<file path="src/rtl/mux_sel_scanner.sv">
// Scan driver for the 8-input mux tree: holds the byte bank on f1..f8, walks {x,y,z,t}
// through all 16 codes and streams each sampled mux output. SCAN_CHECKSUM_EN adds a result checksum.
module mux_sel_scanner #(
  parameter int DATA_W      = 8,
  parameter int HOLD_CYCLES = 1
) (
  input  logic                  clk,
  input  logic                  rst,
  input  logic                  wr_en,
  input  logic [2:0]            wr_addr,
  input  logic [DATA_W-1:0]     wr_data,
  input  logic                  start,
  output logic [DATA_W-1:0]     f1,
  output logic [DATA_W-1:0]     f2,
  output logic [DATA_W-1:0]     f3,
  output logic [DATA_W-1:0]     f4,
  output logic [DATA_W-1:0]     f5,
  output logic [DATA_W-1:0]     f6,
  output logic [DATA_W-1:0]     f7,
  output logic [DATA_W-1:0]     f8,
  output logic                  x,
  output logic                  y,
  output logic                  z,
  output logic                  t,
  input  logic [2*DATA_W-1:0]   mux_in,
  output logic                  res_valid,
  input  logic                  res_ready,
  output logic [3:0]            res_code,
  output logic [2*DATA_W-1:0]   res_data,
  output logic                  busy,
`ifdef SCAN_CHECKSUM_EN
  output logic [2*DATA_W-1:0]   checksum,
`endif
  output logic                  done
);

  typedef enum logic [1:0] {IDLE, SETTLE, CAPTURE, PRESENT} state_t;

  localparam logic [3:0] RELOAD = 4'(HOLD_CYCLES - 1);

  state_t            state, state_nxt;
  logic [3:0]        code, code_nxt;
  logic [3:0]        cnt, cnt_nxt;
  logic [DATA_W-1:0] bank [8];
  logic              accept_start;
  logic              handshake;
  logic              capture;
  logic              last;

  assign accept_start = (state == IDLE) && start && !wr_en;
  assign handshake    = res_valid && res_ready;

  // Selects come straight from the code flops so the mux tree never sees a decode glitch.
  assign {x, y, z, t} = code;
  assign busy = (state != IDLE);

  assign f1 = bank[0];
  assign f2 = bank[1];
  assign f3 = bank[2];
  assign f4 = bank[3];
  assign f5 = bank[4];
  assign f6 = bank[5];
  assign f7 = bank[6];
  assign f8 = bank[7];

  always_comb begin
    state_nxt = state;
    code_nxt  = code;
    cnt_nxt   = cnt;
    capture   = 1'b0;
    last      = 1'b0;
    case (state)
      IDLE: begin
        if (accept_start) begin
          code_nxt  = 4'd0;
          cnt_nxt   = RELOAD;
          state_nxt = SETTLE;
        end
      end
      SETTLE: begin
        if (cnt == 4'd0) state_nxt = CAPTURE;
        else             cnt_nxt   = cnt - 4'd1;
      end
      CAPTURE: begin
        capture   = 1'b1;
        state_nxt = PRESENT;
      end
      PRESENT: begin
        if (handshake) begin
          if (code == 4'd15) begin
            last      = 1'b1;
            code_nxt  = 4'd0;
            state_nxt = IDLE;
          end else begin
            code_nxt  = code + 4'd1;
            cnt_nxt   = RELOAD;
            state_nxt = SETTLE;
          end
        end
      end
      default: state_nxt = IDLE;
    endcase
  end

  always_ff @(posedge clk) begin
    if (rst) begin
      state     <= IDLE;
      code      <= 4'd0;
      cnt       <= 4'd0;
      res_valid <= 1'b0;
      res_code  <= 4'd0;
      res_data  <= '0;
      done      <= 1'b0;
      for (int i = 0; i < 8; i++) bank[i] <= '0;
    end else begin
      state <= state_nxt;
      code  <= code_nxt;
      cnt   <= cnt_nxt;
      done  <= last;
      // Bank is writable only while idle so it stays frozen for a whole scan.
      if ((state == IDLE) && wr_en) bank[wr_addr] <= wr_data;
      if (capture) begin
        res_data  <= mux_in;
        res_code  <= code;
        res_valid <= 1'b1;
      end else if (handshake) begin
        res_valid <= 1'b0;
      end
    end
  end

`ifdef SCAN_CHECKSUM_EN
  function automatic logic [2*DATA_W-1:0] wrap_add(input logic [2*DATA_W-1:0] a,
                                                   input logic [2*DATA_W-1:0] b);
    return a + b;
  endfunction

  always_ff @(posedge clk) begin
    if (rst || accept_start) checksum <= '0;
    else if (handshake)      checksum <= wrap_add(checksum, res_data);
  end
`endif

endmodule

</file>
<file path="config.mk">
export PLATFORM = asap7
export DESIGN_NAME = mux_sel_scanner
export DESIGN_NICKNAME = d
export VERILOG_FILES = /design/src/rtl/mux_sel_scanner.sv
export SDC_FILE = /design/constraint.sdc
export NUM_CORES = 1
export LEC_CHECK = 0
export BUFFER_PORTS_ARGS = -buffer_cell BUFx4_ASAP7_75t_R
export CELL_PAD_IN_SITES_DETAIL_PLACEMENT = 1
export CELL_PAD_IN_SITES_GLOBAL_PLACEMENT = 2
export CORE_ASPECT_RATIO = 0.75
export CORE_MARGIN = 2
export CORE_UTILIZATION = 35
export CORNER = TC
export DETAILED_ROUTE_END_ITERATION = 10
export GPL_ROUTABILITY_DRIVEN = 0
export PLACE_DENSITY_LB_ADDON = 0.05
export SLEW_MARGIN = 30
export SYNTH_ARGS = -nofsm -noshare
export SYNTH_HDL_FRONTEND = slang
export SYNTH_SLANG_ARGS = --single-unit
</file>
<file path="constraint.sdc">
# times in ps, capacitances in fF
create_clock -name clk -period 790 [get_ports clk]
set_input_delay 237 -clock clk [delete_from_list [all_inputs] [get_ports clk]]
set_output_delay 237 -clock clk [all_outputs]
set_load 2 [all_outputs]
</file>
; ---- Yosys cells after proc, flatten, opt, wreduce, memory -nomap -nowiden
; Memory sizes are Yosys's and may differ from the RTL's.
; Cells that the tools add are included.
[word_totals]
n_memories = 1
mem_bits_ro = 0
latch_bits = 0
output_inout_bits = 91
word_cells = 62
regBits = 32
ram_bits = 64
input_bits = 32
[classes]
mux = 25
div_mod_pow = 0
eq_ne = 9
multipliers = 0
shifts = 0
n_addsub = 2
reduce_logical = 16
magnitude_cmp = 0
n_bitwise = 2
[mem_list]
columns = memory, words, word_bits, read_ports, rd_ports_with_merged_regs, wr, line_no
row1 = bank, 8, 8, 8, 0, 8, 44  ; logic [DATA_W-1:0] bank [8];
[op_table]
columns = cell, count
row1 = 4-bit two-way mux, 6
row2 = 4-bit case mux with 3 select lines, 1
row3 = 1-bit two-way mux, 11
row4 = 2-bit != test (second input constant), 5
row5 = 8-bit two-way mux, 1
row6 = 2-bit case mux with 4 select lines, 1
row7 = 4-bit case mux with 2 select lines, 1
row8 = 8-bit OR reduction, 1
row9 = 2-bit two-way mux, 3
row10 = 3-bit AND reduction, 2
row11 = 2-bit nonzero test, 3
row12 = 5-bit AND reduction, 1
row13 = 4-bit by 1-bit adder with 4-bit output (second input constant), 1
row14 = 2-bit equality test (second input constant), 2
row15 = 4-bit equality test (second input constant), 1
row16 = 1-bit logical AND, 4
row17 = 4-bit zero test, 1
row18 = 4-bit by 1-bit subtractor with 4-bit output (second input constant), 1
row19 = 3-bit two-way mux, 1
row20 = 3-bit nonzero test, 1
row21 = 3-bit OR reduction, 1
row22 = 2-bit by 1-bit equality test with 1-bit output (second input constant), 1
row23 = 2-bit zero test, 1
row24 = 1-bit inverter, 2
row25 = 1-bit zero test, 1

; ---- Logic depth before layout (Yosys ltp)
[depth]
ltp_word = 7
mapped_depth = 9
depth_no_buf = 6

; ---- Worst setup path after synthesis
; Ideal clock, no wire load.
[synth_timing]
path_type = input -> register
start = input rst
end = memory bank[3][6]
setup_slack_ps = 342.4
arrival_ps = 441.8
path_buffers = 3
required_ps = 784.2
cell_stages = 8
setup_time_ps = 5.8
path_cell_list = BUFx2 INVx2 AND4x1 AND3x1 BUFx3 BUFx3 NOR3x1 AO21x1
[synth_rtl]
columns = element, line_no
row1 = "start, declared", 8  ; input logic rst,
row2 = "end, declared", 44

==> impl_metrics.yaml <==
timing:
  finalClockSkew_ps: 4.06
  maxSlewHeadroom: 0.453
  min_period_ps: 511
  tightest_slew_ps: 175
  setup_viol: 0
  rsz0062_at_grt: "no"
  max_freq_mhz: 1960
  report.final.hold_viol_count: 0
  timing.final.crit_share: 0.647
  fin_ws_ps: 279
  slew_viol_final: 0
  tns_ps: 0
floorplan:
  io_pins: 123
  num_rows: 41
  chipHeight_um: 15.4
  core-area_um2: 167
  fp.dieArea_um2: 295
  initial_utilization: 0.362
  die_w_um: 19.2
power_and_ir_drop:
  peakVddDrop_mv: 1.23
  p_switching_mw: 0.0720
  powerDensity_nw_per_um2: 3830
  power.internal_mw: 0.213
  leakage_nw: 80.8
  p_comb_frac: 0.145
  p_sw_frac: 0.252
  clockPowerShare: 0.313
  power.share.sequential: 0.543
clock_tree:
  clock_latency_ps: 66
  cts_made_buffers: 9
  cts.repair.resized: 0
  cts_sinks: 96
  clk_pin_slew_worst_paths_ps: 28
  cts_hold_buf: 0
  tritoncts: "built"
  ctsHtreeMaxLevel: 3
  root_buffer: "BUFx4"
  cts_setup_buffers: 0
  cts_buffer_depth: 2
setup_path:
  crit_type: "input port to register"
  critPathLaunchType: "input port"
  r2r-start: "state[0]$_SDFFE_PP0P_"
  reg2regPathDepth: 5
  crit_start: "rst"
  arrival_ps: 574
  r2r_setup_slack_ps: 442
  cp.required_ps: 853
  crit_fanout: 29
  cp-end-kind: "register"
  r2r-end: "cnt[1]$_SDFFE_PP0P_"
  crit_end: "bank[3][6]$_SDFFCE_PN0P_"
layout:
  multi_input_area_um2: 24.3
  final_common_cell: "BUFx4"
  drive_gt1_frac: 0.352
  nets: 611
  layout_common_cells: "BUFx4, INVx1, DFFHQNx1"
  nFillCells: 1096
  utilization: 0.445
  regArea_um2: 28.0
  stdcell_count: 665
  area_growth_syn_to_layout_pct: 23.2
  num_antenna_cells: 0
  final_cell_area_um2: 74.6
drt:
  first_pass_iters: 2
  ant_nets: 0
  wl_um: 1480
  vias: 4362
  drt_iter0_markers: 133
  wire_per_inst_um: 2.22
  drt-vias-per-instance: 6.56
  drc: 0
grt:
  overflow: 0
  grt_pass1_vias: 4181
  grt_usage: 0.0609
  grt_max_degree: 46
  grt_pass1_wl_um: 2260
placed_design:
  place_worst_setup_slack_ps: 217
  port-buffer-count: 122
  dp.cells: 648
  hpwlAfterDp_um: 1120
  dpl-instance-area_um2: 72.4
synthesis:
  yosysWarnings: 1
  ys_ff_latch: 96
  synth-async-reset-ratio: 0
  syn_nets: 506
  avgSynthCellArea_um2: 0.128
  synthCells: 474
  syn-cell-area_um2: 60.5
  yosys.area.top_type: "DFFHQNx1"
  yosysTopAreaCellShare: 0.462
  synth.area.top_cells: "DFFHQNx1, INVx1, OAI21x1"
  seq_area_frac_synth: 0.462
  ys_types: 26
  ys.flop_type: "DFFHQNx1"
flow_run:
  drv_cap: 0
min_path:
  hold_class: "register to register"
status:
  status: "completed"
[worst min path at each step]
stage	cells past startpoint	start	to	slack, ps
after floorplan	1	cnt[3]$_SDFFE_PP0P_	cnt[3]$_SDFFE_PP0P_	52
after global placement	1	cnt[3]$_SDFFE_PP0P_	cnt[3]$_SDFFE_PP0P_	55
after detailed placement	1	cnt[3]$_SDFFE_PP0P_	cnt[3]$_SDFFE_PP0P_	54
after CTS	1	cnt[3]$_SDFFE_PP0P_	cnt[3]$_SDFFE_PP0P_	55
after global routing	1	cnt[3]$_SDFFE_PP0P_	cnt[3]$_SDFFE_PP0P_	57
final	1	cnt[3]$_SDFFE_PP0P_	cnt[3]$_SDFFE_PP0P_	55
[routing by layer]
layer  wire (um)  vias to the layer above  share of wire  GRT usage
M4           124                       85          0.084     0.0316
M2           619                     2319           0.42      0.131
M3           638                      220           0.43      0.112
M5            94                        0          0.064     0.0250
M7             0                        -              0          0
M1             -                     1738              -          -
M6             0                        0              0          0
[cells by family (layout without fill, tap and decap cells)]
group / Yosys count / after routing / share of synthesized area
xor gates and xnor gates: 1 / 1 / 0.00265
buffers and inverters: 148 / 257 / 0.136
and+or+nand+nor: 94 / 94 / 0.163
DFF: 96 / 96 / 0.462
AOI/OAI and AO/OA: 135 / 135 / 0.236
[layout make-up]
type	count	share of cell area
Clock buffer	14	0.0239
Multi-Input combinational cell	230	0.326
Inverter	117	0.0692
Sequential cell	96	0.375
Tap cell	82	0.0321
Clock inverter	1	0.000978
Timing Repair Buffer	125	0.172
[power groups by stage]
stage | clock network, mW | registers [mW] | logic, mW
6_report | 0.0892 | 0.155 | 0.0413
5_1_grt | 0.0943 | 0.155 | 0.0437
4_1_cts | 0.0908 | 0.155 | 0.0412
3_5_place_dp | 0 | 0.162 | 0.0411
3_3_place_gp | 0 | 0.162 | 0.0408
2_1_floorplan | 0 | 0.160 | 0.0269
[sequential cells by signal, summed over array words and instances (netlist names)]
signal and flops:
done 1, res_valid 1, cnt 4, state 2
res_data 16, code 4, bank 64, res_code 4
[cell usage after synthesis (3+ instances only)]
cell / instances
OAI21x1: 36
BUFx2: 17
OA211x2: 20
NOR2x1: 6
AOI211x1: 3
DFFHQNx1: 96
BUFx3: 4
AO21x1: 38
AND2x2: 6
BUFx6f: 10
OR3x1: 44
OR4x1: 3
AOI21x1: 3
AND3x1: 7
OA21x2: 35
NAND3x1: 3
AND5x1: 3
AND4x1: 3
INVx1: 115
NOR3x1: 16
[stage by stage]
| stage | hold slack [ps] | total power, mW |
|---|---|---|
| final | 54.6 | 0.285 |
| after global routing | 57.2 | 0.293 |
| after CTS | 55.3 | 0.287 |
| after floorplan | 51.6 | 0.187 |
| after detailed placement | 54.3 | 0.203 |
| after global placement | 55.2 | 0.203 |
[worst max-delay path, stage by stage]
cell and delay [ps]:
BUFx4 45, INVx2 63, AND4x1 49, AND3x1 88, NOR3x1 42, AO21x1 28
(Power assumes the default switching activity.)
